## config.mk

```make
export PLATFORM = asap7
export DESIGN_NAME = game_ctrl
export DESIGN_NICKNAME = d
export VERILOG_FILES = /design/src/rtl/game_ctrl_pkg.sv /design/src/rtl/game_ctrl_btn_debounce.sv /design/src/rtl/game_ctrl.sv
export SDC_FILE = /design/constraint.sdc
export NUM_CORES = 1
export LEC_CHECK = 0
export BUFFER_PORTS_ARGS = -buffer_cell BUFx2_ASAP7_75t_R
export CAP_MARGIN = 25
export CORE_ASPECT_RATIO = 0.8
export CORE_UTILIZATION = 50
export CORNER = BC
export CTS_BUF_LIST = BUFx4_ASAP7_75t_R BUFx8_ASAP7_75t_R
export DETAILED_ROUTE_END_ITERATION = 8
export PLACE_DENSITY = 0.73
export SETUP_SLACK_MARGIN = 15.0
export SYNTH_ARGS = -nofsm -noshare
export SYNTH_HDL_FRONTEND = slang
export SYNTH_SLANG_ARGS = --single-unit
```

## constraint.sdc

```tcl
# times in ps, capacitances in fF
create_clock -name clk -period 330 [get_ports clk]
set_input_delay 0 -clock clk [delete_from_list [all_inputs] [get_ports clk]]
set_output_delay 0 -clock clk [all_outputs]
set_load 1 [all_outputs]
```

## src/rtl/game_ctrl_pkg.sv

```systemverilog
// Shared game definitions: status encodings seen by game_ctrl and the renderer,
// plus the score saturation helper.
package game_ctrl_pkg;

  typedef enum logic [1:0] {
    ST_LOAD      = 2'b00,
    ST_ACTIVATE  = 2'b01,
    ST_PAUSE     = 2'b10,
    ST_TERMINATE = 2'b11
  } game_state_t;

  localparam logic [15:0] SCORE_MAX = 16'hFFFF;

  // Increment that sticks at the top value instead of wrapping to zero.
  function automatic logic [15:0] sat_inc(input logic [15:0] value);
    return (value == SCORE_MAX) ? value : value + 16'd1;
  endfunction

endpackage

```

## src/rtl/game_ctrl_btn_debounce.sv

```systemverilog
// Raw button conditioning: 2-flop synchronizer, stability-window debouncer
// and a one-cycle press pulse on each debounced 0->1 transition.
module btn_debounce
  import game_ctrl_pkg::*;
#(
  parameter int DB_CYCLES = 1_000_000
) (
  input  logic clk,
  input  logic clr,
  input  logic btn,
  output logic press
);

  localparam int CW = (DB_CYCLES > 1) ? $clog2(DB_CYCLES) : 1;
  localparam logic [CW-1:0] CNT_LAST = CW'(DB_CYCLES - 1);

  logic          sync1_reg;
  logic          sync2_reg;
  logic          stable_reg;
  logic          press_reg;
  logic [CW-1:0] cnt_reg;

  // Bring the asynchronous button into the clk domain.
  always_ff @(posedge clk or negedge clr) begin
    if (!clr) begin
      sync1_reg <= 1'b0;
      sync2_reg <= 1'b0;
    end else begin
      sync1_reg <= btn;
      sync2_reg <= sync1_reg;
    end
  end

  // Accept a new level only after it has differed from the stable value for
  // DB_CYCLES consecutive cycles; any return to the stable value restarts it.
  always_ff @(posedge clk or negedge clr) begin
    if (!clr) begin
      cnt_reg    <= '0;
      stable_reg <= 1'b0;
      press_reg  <= 1'b0;
    end else if (sync2_reg == stable_reg) begin
      cnt_reg   <= '0;
      press_reg <= 1'b0;
    end else if (cnt_reg == CNT_LAST) begin
      cnt_reg    <= '0;
      stable_reg <= ~stable_reg;
      // Only the low-to-high toggle is a press; releases stay silent.
      press_reg  <= ~stable_reg;
    end else begin
      cnt_reg   <= cnt_reg + 1'b1;
      press_reg <= 1'b0;
    end
  end

  assign press = press_reg;

endmodule

```

## src/rtl/game_ctrl.sv

```systemverilog
// Game state controller: conditions buttons, crash and vsync, latches button
// presses until the next frame boundary, and steps the game FSM and frame
// score once per frame.
module game_ctrl
  import game_ctrl_pkg::*;
#(
  parameter int DB_CYCLES = 1_000_000
) (
  input  logic        clk,
  input  logic        clr,
  input  logic        btn_start,
  input  logic        btn_pause,
  input  logic        crash,
  input  logic        vsync,
  output logic [1:0]  status,
  output logic [15:0] score,
  output logic        frame_tick
);

  logic        start_press;
  logic        pause_press;
  logic        crash_sync1_reg;
  logic        crash_sync2_reg;
  logic        vs_sync1_reg;
  logic        vs_sync2_reg;
  logic        vs_prev_reg;
  logic        boundary;
  logic        start_pend_reg;
  logic        pause_pend_reg;
  game_state_t state_reg;
  logic [15:0] score_reg;
  logic        frame_tick_reg;

  btn_debounce #(.DB_CYCLES(DB_CYCLES)) u_start (
    .clk   (clk),
    .clr   (clr),
    .btn   (btn_start),
    .press (start_press)
  );

  btn_debounce #(.DB_CYCLES(DB_CYCLES)) u_pause (
    .clk   (clk),
    .clr   (clr),
    .btn   (btn_pause),
    .press (pause_press)
  );

  // Synchronize the crash level from the game logic.
  always_ff @(posedge clk or negedge clr) begin
    if (!clr) begin
      crash_sync1_reg <= 1'b0;
      crash_sync2_reg <= 1'b0;
    end else begin
      crash_sync1_reg <= crash;
      crash_sync2_reg <= crash_sync1_reg;
    end
  end

  // Synchronize vsync; flops reset high so reset release never looks like a fall.
  always_ff @(posedge clk or negedge clr) begin
    if (!clr) begin
      vs_sync1_reg <= 1'b1;
      vs_sync2_reg <= 1'b1;
      vs_prev_reg  <= 1'b1;
    end else begin
      vs_sync1_reg <= vsync;
      vs_sync2_reg <= vs_sync1_reg;
      vs_prev_reg  <= vs_sync2_reg;
    end
  end

  assign boundary = vs_prev_reg & ~vs_sync2_reg;

  // Hold presses until the next boundary; a press landing on the boundary
  // cycle itself survives into the following frame.
  always_ff @(posedge clk or negedge clr) begin
    if (!clr) begin
      start_pend_reg <= 1'b0;
      pause_pend_reg <= 1'b0;
    end else if (boundary) begin
      start_pend_reg <= start_press;
      pause_pend_reg <= pause_press;
    end else begin
      if (start_press) start_pend_reg <= 1'b1;
      if (pause_press) pause_pend_reg <= 1'b1;
    end
  end

  // Game FSM, score and frame tick, all updated from the boundary cycle.
  always_ff @(posedge clk or negedge clr) begin
    if (!clr) begin
      state_reg      <= ST_LOAD;
      score_reg      <= 16'd0;
      frame_tick_reg <= 1'b0;
    end else begin
      frame_tick_reg <= boundary;
      if (boundary) begin
        case (state_reg)
          ST_LOAD: begin
            if (start_pend_reg) begin
              state_reg <= ST_ACTIVATE;
              score_reg <= 16'd0;
            end
          end
          ST_ACTIVATE: begin
            // Crash wins over a pause requested in the same frame.
            if (crash_sync2_reg) begin
              state_reg <= ST_TERMINATE;
            end else if (pause_pend_reg) begin
              state_reg <= ST_PAUSE;
            end else begin
              score_reg <= sat_inc(score_reg);
            end
          end
          ST_PAUSE: begin
            if (pause_pend_reg || start_pend_reg) begin
              state_reg <= ST_ACTIVATE;
            end
          end
          ST_TERMINATE: begin
            if (start_pend_reg) begin
              state_reg <= ST_LOAD;
            end
          end
          default: state_reg <= ST_LOAD;
        endcase
      end
    end
  end

  assign status     = state_reg;
  assign score      = score_reg;
  assign frame_tick = frame_tick_reg;

endmodule

```

==> results.md, run 1 <==
- Worst EP required: 364 ps
- GRT Util Overall: 7.87%
- Ys async rst share: 100%
- ANT nets after route: 0
- Multi-input logic area: 23.6 sq um
- Fin Hold WS: 7.85 ps
- Tmin final: 252 ps
- R2R Path End: u_start.cnt_reg[18]
- Placed inst area: 60.5 sq um
- Worst r2r src: u_start.cnt_reg[0]
- Maximum VDD drop: 0.00317 V
- Gr ovfl total: 0
- Fillers: 569
- Clock Tree Buf Depth: 2
- Critical Path, Cell by Cell: OR5x1 > OR3x1 > OR4x1 > XOR2x2 > AND2x2
- DRT Pass-1 Iters: 3
- Sequential area share after synthesis: 51.5%
- Skew-Pair Late Insertion Delay: 46 ps
- Total Nets Final: 490
- R2R cell count: 5
- Die outline height: 11.3 microns
- P_leak: 27.9 nW
- Area leader, netlist: DFFASRHQNx1
- Slew HR: 53.1%
- Status: completed
- Post CTS Setup Buffer Count: 0
- #FFs+latches synth: 74
- Crit end category: flop
- Ys flop type: DFFASRHQNx1
- Initial Utilization: 51.1%
- Clock-pin slew on the worst setup and hold paths: 17 ps
- Finished layout cell area: 63.9 sq um
- # resized after CTS: 0
- Vias: 3733
- Top Ports: 25
- Syn Inst Count: 361
- Pwr/cell area: 6990 mW/mm^2
- Rows: 34
- Fin crit share: 76.3%
- Share of cells above drive strength 1: 24.9%
- Sw power: 0.000146 W
- Fin Clk Skew: 2.88 ps
- Switching part of the total: 32.7%
- Worst slew pin tran: 150 ps
- Cell Area, Synth: 54.5 sq um
- Max Fclk: 3970 MHz
- Reg area: 28.1 sq um
- DR iter-0 viols: 137
- Type of the worst min-delay path: input pin to async pin
- CTS Buf Count: 9
- CP Launch Type: flop
- Avg Synthesized Cell Area: 0.151 sq um
- Yosys top cell area share: 51.5%
- Top post-synthesis cells by area: DFFASRHQNx1, AND3x1, NAND2x1
- Flop2flop setup slack: 78 ps
- Slowest CP cell: DFFASRHQNx1
- Largest net degree at the start of global routing: 42
- Layout area overhead: 17.3%
- Ys Warns: 1
- Placer Congestion: 0.550
- Die width: 13.7 microns
- Vias in the first global route: 3310
- Critical setup path kind: flop to flop
- Top cells by count, synth: DFFASRHQNx1, INVx1, AND3x1, NAND2x1, OR3x1
- Sequential share of power: 46.0%
- DR WL/cell: 1.67 microns
- Hold Fails Final Rpt: 0
- CP Max Fanout: 10
- First-pass GRT wire length: 1550 microns
- Core area: 107 sq um
- WL final: 931 microns
- # hold bufs at CTS: 26
- Logic pwr share: 8.2%
- Antenna diode count: 0
- Pre-CTS setup slack: 82.3 ps
- CP Data Arrival Time: 285 ps
- Cell with the most instances after synthesis: DFFASRHQNx1
- Via/cell ratio: 6.70
- Clock power frac: 45.8%
- DRC Markers: 0
- Netlist cell types: 34
- Max cap viols: 0
- Die area: 155 sq um
- Number of port buffers: 24
- RSZ-0062 raised after global routing: no
- H-tree depth: 3
- Slack of the critical path: 78.1 ps
- Final setup fails: 0
- CTS tree: built
- Hpwl dp: 637 microns
- CTS Root Cell: BUFx4
- Internal Power: 0.000300 W
- Pins Over Slew Limit: 0
- Setup TNS: 0 ps
- CTS Sinks: 74
- Critical path's largest stage delay: 56 ps
[final cells by class]
cell class | instances | share of cell area (%)
flip-flops and latches | 74 | 43.9
multi-input cells | 234 | 37.0
repair buffers | 51 | 5.84
tie cells | 74 | 5.07
well taps | 68 | 3.10
inverters | 40 | 2.76
clock buffers | 11 | 1.76
clock inverters | 5 | 0.571
[power by group through the flow]
stage                     clock, W  sequential (W)  combinational (W)
after floorplan                  0        0.000211          0.0000198
after global placement           0        0.000211          0.0000290
after detailed placement         0        0.000211          0.0000292
after CTS                 0.000210        0.000205          0.0000361
after global routing      0.000218        0.000205          0.0000389
final                     0.000204        0.000205          0.0000366
[how the worst max path moves through the flow]
stage | start | cells past startpoint | slack (ps) | end
final | u_start.cnt_reg[0] | 5 | 78 | u_start.cnt_reg[18]
after global routing | u_start.cnt_reg[0] | 5 | 73 | u_start.cnt_reg[18]
after detailed placement | u_start.cnt_reg[0] | 5 | 82 | u_start.cnt_reg[18]
after CTS | u_start.cnt_reg[0] | 5 | 79 | u_start.cnt_reg[18]
after global placement | u_start.cnt_reg[0] | 5 | 87 | u_start.cnt_reg[18]
after floorplan | u_start.cnt_reg[0] | 7 | 101 | u_start.cnt_reg[18]
[metal layers]
layer | vias to the layer above | global-route usage [%] | routed length [microns] | share of wire, %
M7 | - | 0 | 0 | 0
M2 | 2118 | 18.5 | 370 | 40
M3 | 175 | 15.6 | 462 | 50
M4 | 16 | 2.63 | 81 | 8.7
M1 | 1424 | - | - | -
M5 | 0 | 1.97 | 16 | 1.7
M6 | 0 | 0 | 0 | 0
[per-stage QoR]
step | total power (W) | cells | utilization (%)
floorplan | 0.000230 | 434 | -
global placement | 0.000240 | 515 | 56.8
detailed placement | 0.000240 | 515 | 56.8
CTS | 0.000451 | 557 | 59.9
global route | 0.000463 | 557 | 59.9
finish | 0.000446 | 557 | 59.9
[critical path, delay by kind of cell, from the launching register on]
kind / cells / cell delay (ps)
xor gates and xnor gates: 1 / 27
and+or+nand+nor: 4 / 154
DFF: 1 / 56
[layout by cell type, fill, tap and decap left out, types with 10 or more instances in the layout]
master       synthesis  layout
OAI21x1             20      20
DFFASRHQNx1         74      74
OR4x1               21      21
OR3x1               29      29
TIEHIx1              1      74
AND2x2              15      15
AND3x1              36      36
OR2x2               10      10
INVx1               39      39
NOR2x1              12      12
BUFx2                8      50
NAND2x1             31      31
OA21x2              10      10
BUFx4                0      11
[logic make-up after synthesis]
| group | Yosys count | synth area share [%] |
|---|---|---|
| xor gates and xnor gates | 9 | 2.65 |
| and+or+nand+nor | 174 | 29.7 |
| DFF | 74 | 51.5 |
| buffers and inverters | 52 | 5.06 |
| AOI/OAI and AO/OA | 51 | 11.0 |
| other | 1 | 0.0803 |
Power figures use the tool's default switching activity.
==> run 2, diff against run 1 <==
Clock period 330 ps to 265 ps, I/O delays scaled along.
==> run 2 against run 1 <==
Sequential share of layout area fell by 0.47 points; sequential cell count did not move; largest cell class unchanged; clock skew barely moved; highest routed layer unchanged; die area unchanged; clock power increased by 36%; first-iteration DRC count down 18%.
==> results.md, run 2 (synthesis results as in run 1) <==
- Status: completed
- Fin crit share: 90.7%
- CTS tree: built
- Layout area overhead: 18.5%
- Gr ovfl total: 0
- CTS Buf Count: 9
- H-tree depth: 3
- Maximum VDD drop: 0.00237 V
- GRT Util Overall: 7.97%
- Die width: 13.7 microns
- Most frequent cells in the layout: DFFASRHQNx1, TIEHIx1, BUFx2
- Tmin final: 240 ps
- Internal Power: 0.000404 W
- Slowest CP cell: OR5x1
- Core area: 107 sq um
- Worst slew pin tran: 124 ps
- Post CTS Setup Buffer Count: 0
- Slew HR: 61.3%
- Clock power frac: 47.8%
- Vias: 3796
- Skew-Pair Late Insertion Delay: 47 ps
- Hpwl dp: 648 microns
- Die area: 155 sq um
- Most used cell, CP: OR4x1
- Switching part of the total: 30.3%
- Crit end category: flop
- Critical setup path kind: flop to flop
- Worst Setup SP: u_pause.cnt_reg[1]
- CTS Root Cell: BUFx4
- P_leak: 28.8 nW
- Largest net degree at the start of global routing: 35
- Antenna diode count: 0
- Sequential share of power: 44.1%
- Die outline height: 11.3 microns
- Clock-pin slew on the worst setup and hold paths: 16 ps
- Max cap viols: 0
- Worst EP required: 298 ps
- Rows: 34
- Max Fclk: 4160 MHz
- Placer Congestion: 0.548
- Hold Fails Final Rpt: 0
- Via/cell ratio: 6.74
- Critical Path, Cell by Cell: OR5x1 > OR4x1 > OR4x1 > OAI21x1 > AND3x2
- WL final: 927 microns
- Worst r2r src: u_pause.cnt_reg[1]
- Vias in the first global route: 3436
- CP Launch Type: flop
- Logic pwr share: 8.1%
- DRT Pass-1 Iters: 4
- Fin Clk Skew: 2.84 ps
- Pins Over Slew Limit: 0
- Final setup fails: 0
- Setup TNS: 0 ps
- DRC Markers: 0
- DR WL/cell: 1.65 microns
- Total Nets Final: 496
- Type of the worst min-delay path: input pin to async pin
- CTS Sinks: 74
- ANT nets after route: 0
- DR iter-0 viols: 113
- Initial Utilization: 51.1%
- First-pass GRT wire length: 1570 microns
- CP Max Fanout: 7
- Critical path's largest stage delay: 53 ps
- Top Ports: 25
- Share of cells above drive strength 1: 25.9%
- Fin Hold WS: 10.6 ps
- Pwr/cell area: 8970 mW/mm^2
- CP Data Arrival Time: 273 ps
- Clock Tree Buf Depth: 2
- RSZ-0062 raised after global routing: no
- Number of port buffers: 24
- Sw power: 0.000175 W
[run 2: changes by cell type in the layout (fill, tap and decap cells not counted), sizes merged]
cell / before / now
BUF: 62 / 71
INV: 45 / 42
[run 2: layout make-up]
cell class                 count  area, sq um
fill                         586         42.0
sequential                    74         28.1
multi-input combinational    234         23.6
timing repair buffer          57         4.26
tie                           74         3.24
tap                           68         1.98
inverter                      40         1.76
clock buffer                  14         1.50
clock inverter                 2        0.146
[run 2: final timing paths]
kind / endpoint / slack (ps) / cells past startpoint
worst min register to register: crash_sync2_reg / 30 / 1
worst min-delay path: vs_sync1_reg / 11 / 6
max in group asynchronous: score[1] / 202 / 6
min in group clk: u_start.sync1_reg / 11 / 6
worst max register to register: u_pause.cnt_reg[19] / 25 / 5
worst max-delay path: u_pause.cnt_reg[19] / 25 / 5
[run 2: routing by layer]
layer	vias up	global-route usage (%)	wire, microns
M7	-	0	0
M6	0	0	0
M5	0	2.30	18
M4	22	2.63	75
M3	193	15.4	461
M2	2145	18.9	371
M1	1436	-	-
[run 2: metrics by stage]
stage	worst slack [ps]	utilization [%]	total power [W]	instance area, sq um	cells
finish	24.6	60.6	0.000579	64.6	563
global placement	33.9	57.3	0.000300	61.0	521
global route	17.2	60.6	0.000598	64.6	563
floorplan	36.5	-	0.000287	57.7	434
detailed placement	28.8	57.3	0.000300	61.0	521
CTS	25.5	60.6	0.000582	64.6	563
[run 2: what timing repair did]
action / CTS / global route
hold buffers: 26 / 0
setup endpoints to repair: 0 / 0
resized for setup: 0 / 0
hold endpoints to repair: 41 / 0
[run 2: power by group through the flow]
| stage | registers, W | clock network [W] | logic, W |
|---|---|---|---|
| floorplan | 0.000262 | 0 | 0.0000246 |
| global placement | 0.000262 | 0 | 0.0000377 |
| detailed placement | 0.000262 | 0 | 0.0000379 |
| CTS | 0.000255 | 0.000281 | 0.0000463 |
| global route | 0.000256 | 0.000292 | 0.0000499 |
| finish | 0.000255 | 0.000277 | 0.0000470 |
[run 2: critical path: cells and delay by family, from the launching register on]
kind            cells  cell delay, ps
simple gates        4             160
flops               1              53
compound gates      1              12
==> run 3, diff against run 2 <==
--- a/config.mk
+++ b/config.mk
@@ -13,7 +13,9 @@
 export CTS_BUF_LIST = BUFx4_ASAP7_75t_R BUFx8_ASAP7_75t_R
 export DETAILED_ROUTE_END_ITERATION = 8
-export PLACE_DENSITY = 0.73
+export PLACE_DENSITY = 0.72
 export SETUP_SLACK_MARGIN = 15.0
 export SYNTH_ARGS = -nofsm -noshare
 export SYNTH_HDL_FRONTEND = slang
+export SYNTH_HIERARCHICAL = 1
+export SYNTH_MINIMUM_KEEP_SIZE = 0
 export SYNTH_SLANG_ARGS = --single-unit
==> constraint.sdc (replaced) <==
# times in ps, capacitances in fF
create_clock -name clk -period 265 [get_ports clk]
set_input_delay 13.25 -clock clk [delete_from_list [all_inputs] [get_ports clk]]
set_output_delay 13.25 -clock clk [all_outputs]
set_load 1 [all_outputs]
==> run 3 against run 2 <==
Via count rose by 6.0%; power fell by 1.7%; maximum frequency fell by 1.4%; clock power fell by 3%; cell count rose by 4.1%; non-clock buffer count fell by 5; sequential share of layout area fell by 2.4 points; sequential power barely moved; clock skew rose by 0.064 ps; setup slack got worse by 3.4 ps; area after synthesis rose by 8.9%; global-route usage fell by 0.25 points; critical path type unchanged.
==> results.md, run 3 <==
- Top Ports: 25
- Pins Over Slew Limit: 0
- GRT Util Overall: 7.71%
- CTS Root Cell: BUFx4
- CTS tree: built
- Fillers: 616
- CP Data Arrival Time: 278 ps
- Gr ovfl total: 0
- Number of port buffers: 24
- Multi-input logic area: 27.3 sq um
- Adder-cell area share of the yosys netlist: 0%
- Vias: 4025
- Reg area: 28.1 sq um
- Clock-pin slew on the worst setup and hold paths: 17 ps
- #FFs+latches synth: 74
- Cell Area, Synth: 59.3 sq um
- Ys async rst share: 100%
- Top post-synthesis cells by area: DFFASRHQNx1, OR3x1, OA211x2
- Die width: 14.2 microns
- Slew HR: 71.4%
- Worst EP required: 299 ps
- Placer Congestion: 0.532
- Final core occ: 59.5%
- DR iter-0 viols: 82
- Avg Synthesized Cell Area: 0.150 sq um
- Cell with the most instances after synthesis: DFFASRHQNx1
- Hold Fails Final Rpt: 0
- Yosys top cell area share: 47.3%
- CTS Buf Count: 9
- Rows: 35
- First-pass GRT wire length: 1680 microns
- Layout area overhead: 15.1%
- Core area: 115 sq um
- Setup TNS: 0 ps
- WL final: 991 microns
- R2R cell count: 6
- Maximum VDD drop: 0.00295 V
- Pwr/cell area: 8330 mW/mm^2
- Fin Clk Skew: 2.90 ps
- Type of the worst min-delay path: input pin to async pin
- Die outline height: 11.7 microns
- DR WL/cell: 1.69 microns
- ANT nets after route: 0
- Max cap viols: 0
- Die area: 167 sq um
- Simple logic cell fraction of the synthesized area: 28.1%
- Via/cell ratio: 6.87
- Share of cells above drive strength 1: 28.5%
- Status: completed
- Skew-Pair Late Insertion Delay: 46 ps
- Critical setup path kind: flop to flop
- Largest net degree at the start of global routing: 44
- CP Launch Type: flop
- Vias in the first global route: 3668
- Antenna diode count: 0
- Worst slew pin tran: 91.5 ps
- Netlist cell types: 34
- Top cells by count, synth: DFFASRHQNx1, INVx1, OR3x1, AND3x1, NOR2x1
- Hpwl dp: 700 microns
- CP Max Fanout: 7
- DRC Markers: 0
- Ys flop type: DFFASRHQNx1
- P_leak: 31.6 nW
- Area fraction in compound gates after synthesis: 16.0%
- Sequential area share after synthesis: 47.3%
- Post CTS Setup Buffer Count: 0
- Clock Tree Buf Depth: 2
- Largest family of logic cells by synthesized area: simple AND/OR/NAND/NOR gates
- XOR/XNOR Fraction of Synth Area: 1.89%
- CTS Sinks: 74
- Crit end category: flop
- Max Fclk: 4100 MHz
- DRT Pass-1 Iters: 4
- H-tree depth: 3
- Flop2flop setup slack: 21 ps
- Syn Inst Count: 395
- Ys Warns: 34
- RSZ-0062 raised after global routing: no
- Fin crit share: 92.0%
- Fin Hold WS: 10.8 ps
- Total Nets Final: 517
- Tmin final: 244 ps
- Most frequent cells in the layout: DFFASRHQNx1, TIEHIx1, INVx1
- Final setup fails: 0
- Initial Utilization: 51.7%
- Area leader, netlist: DFFASRHQNx1
==> run 3: changes by cell type in the layout (fill, tap and decap cells not counted), sizes merged, moves of 7 or more <==
| cell | delta |
|---|---|
| NAND2 | -9 |
| AND3 | -9 |
| OA211 | +15 |
| INV | +11 |
| AO31 | +7 |
| NOR2 | +12 |
==> run 3: report_power, final <==
part | internal, W | switching, W | total [W]
clock network | 0.000128 | 0.000141 | 0.000269
logic | 0.0000154 | 0.0000282 | 0.0000436
registers | 0.000250 | 0.00000617 | 0.000256
==> run 3: final timing paths <==
check,start,endpoint
setup / recovery,score[3],score[12]
hold / removal,clr,vs_prev_reg
setup reg to reg,score[3],score[12]
hold reg to reg,u_start/sync1_reg,u_start/sync2_reg
max in group asynchronous,clr,u_start/cnt_reg[10]
min in group clk,btn_start,u_start/sync1_reg
==> run 3: routing by layer <==
| layer | wire length, microns | vias up | track usage, % |
|---|---|---|---|
| M1 | - | 1536 | - |
| M2 | 397 | 2263 | 18.9 |
| M3 | 479 | 204 | 14.9 |
| M4 | 99 | 22 | 2.52 |
| M5 | 15 | 0 | 1.60 |
| M6 | 0 | 0 | 0 |
| M7 | 0 | - | 0 |
==> run 3: metrics by stage <==
step	setup WS, ps	std cells	total power (W)	cell area, sq um
global placement	24.7	549	0.000300	65.2
floorplan	24.5	466	0.000287	62.4
finish	21.3	586	0.000569	68.3
detailed placement	22.0	549	0.000300	65.2
CTS	20.3	586	0.000573	68.3
global route	14.8	586	0.000586	68.3
==> run 3: logic make-up after synthesis <==
kind of cell           after synthesis
other                                3
AO/OA/AOI/OAI                       72
buffers and inverters               68
flip-flops                          74
XOR/XNOR                             7
AND/OR/NAND/NOR                    171
==> run 3: worst max-delay path, stage by stage (launching register included) <==
cell and delay [ps]:
DFFASRHQNx1 53, OR5x1 45, OR5x1 45, BUFx3 24, AOI21x1 18, AND5x1 32, OR3x1 13
==> run 3: layout make-up <==
class,instances,share of cell area [%]
repair buffers,52,5.78
well taps,70,2.99
clock inverters,3,0.256
tie cells,74,4.74
flip-flops and latches,74,41.1
clock buffers,13,2.05
inverters,50,3.20
multi-input cells,250,39.9
==> run 3: timing repair <==
action,in CTS,in global routing
hold endpoints to repair,34,0
setup endpoints to repair,0,2
gates resized for setup,0,1
hold buffers,21,0
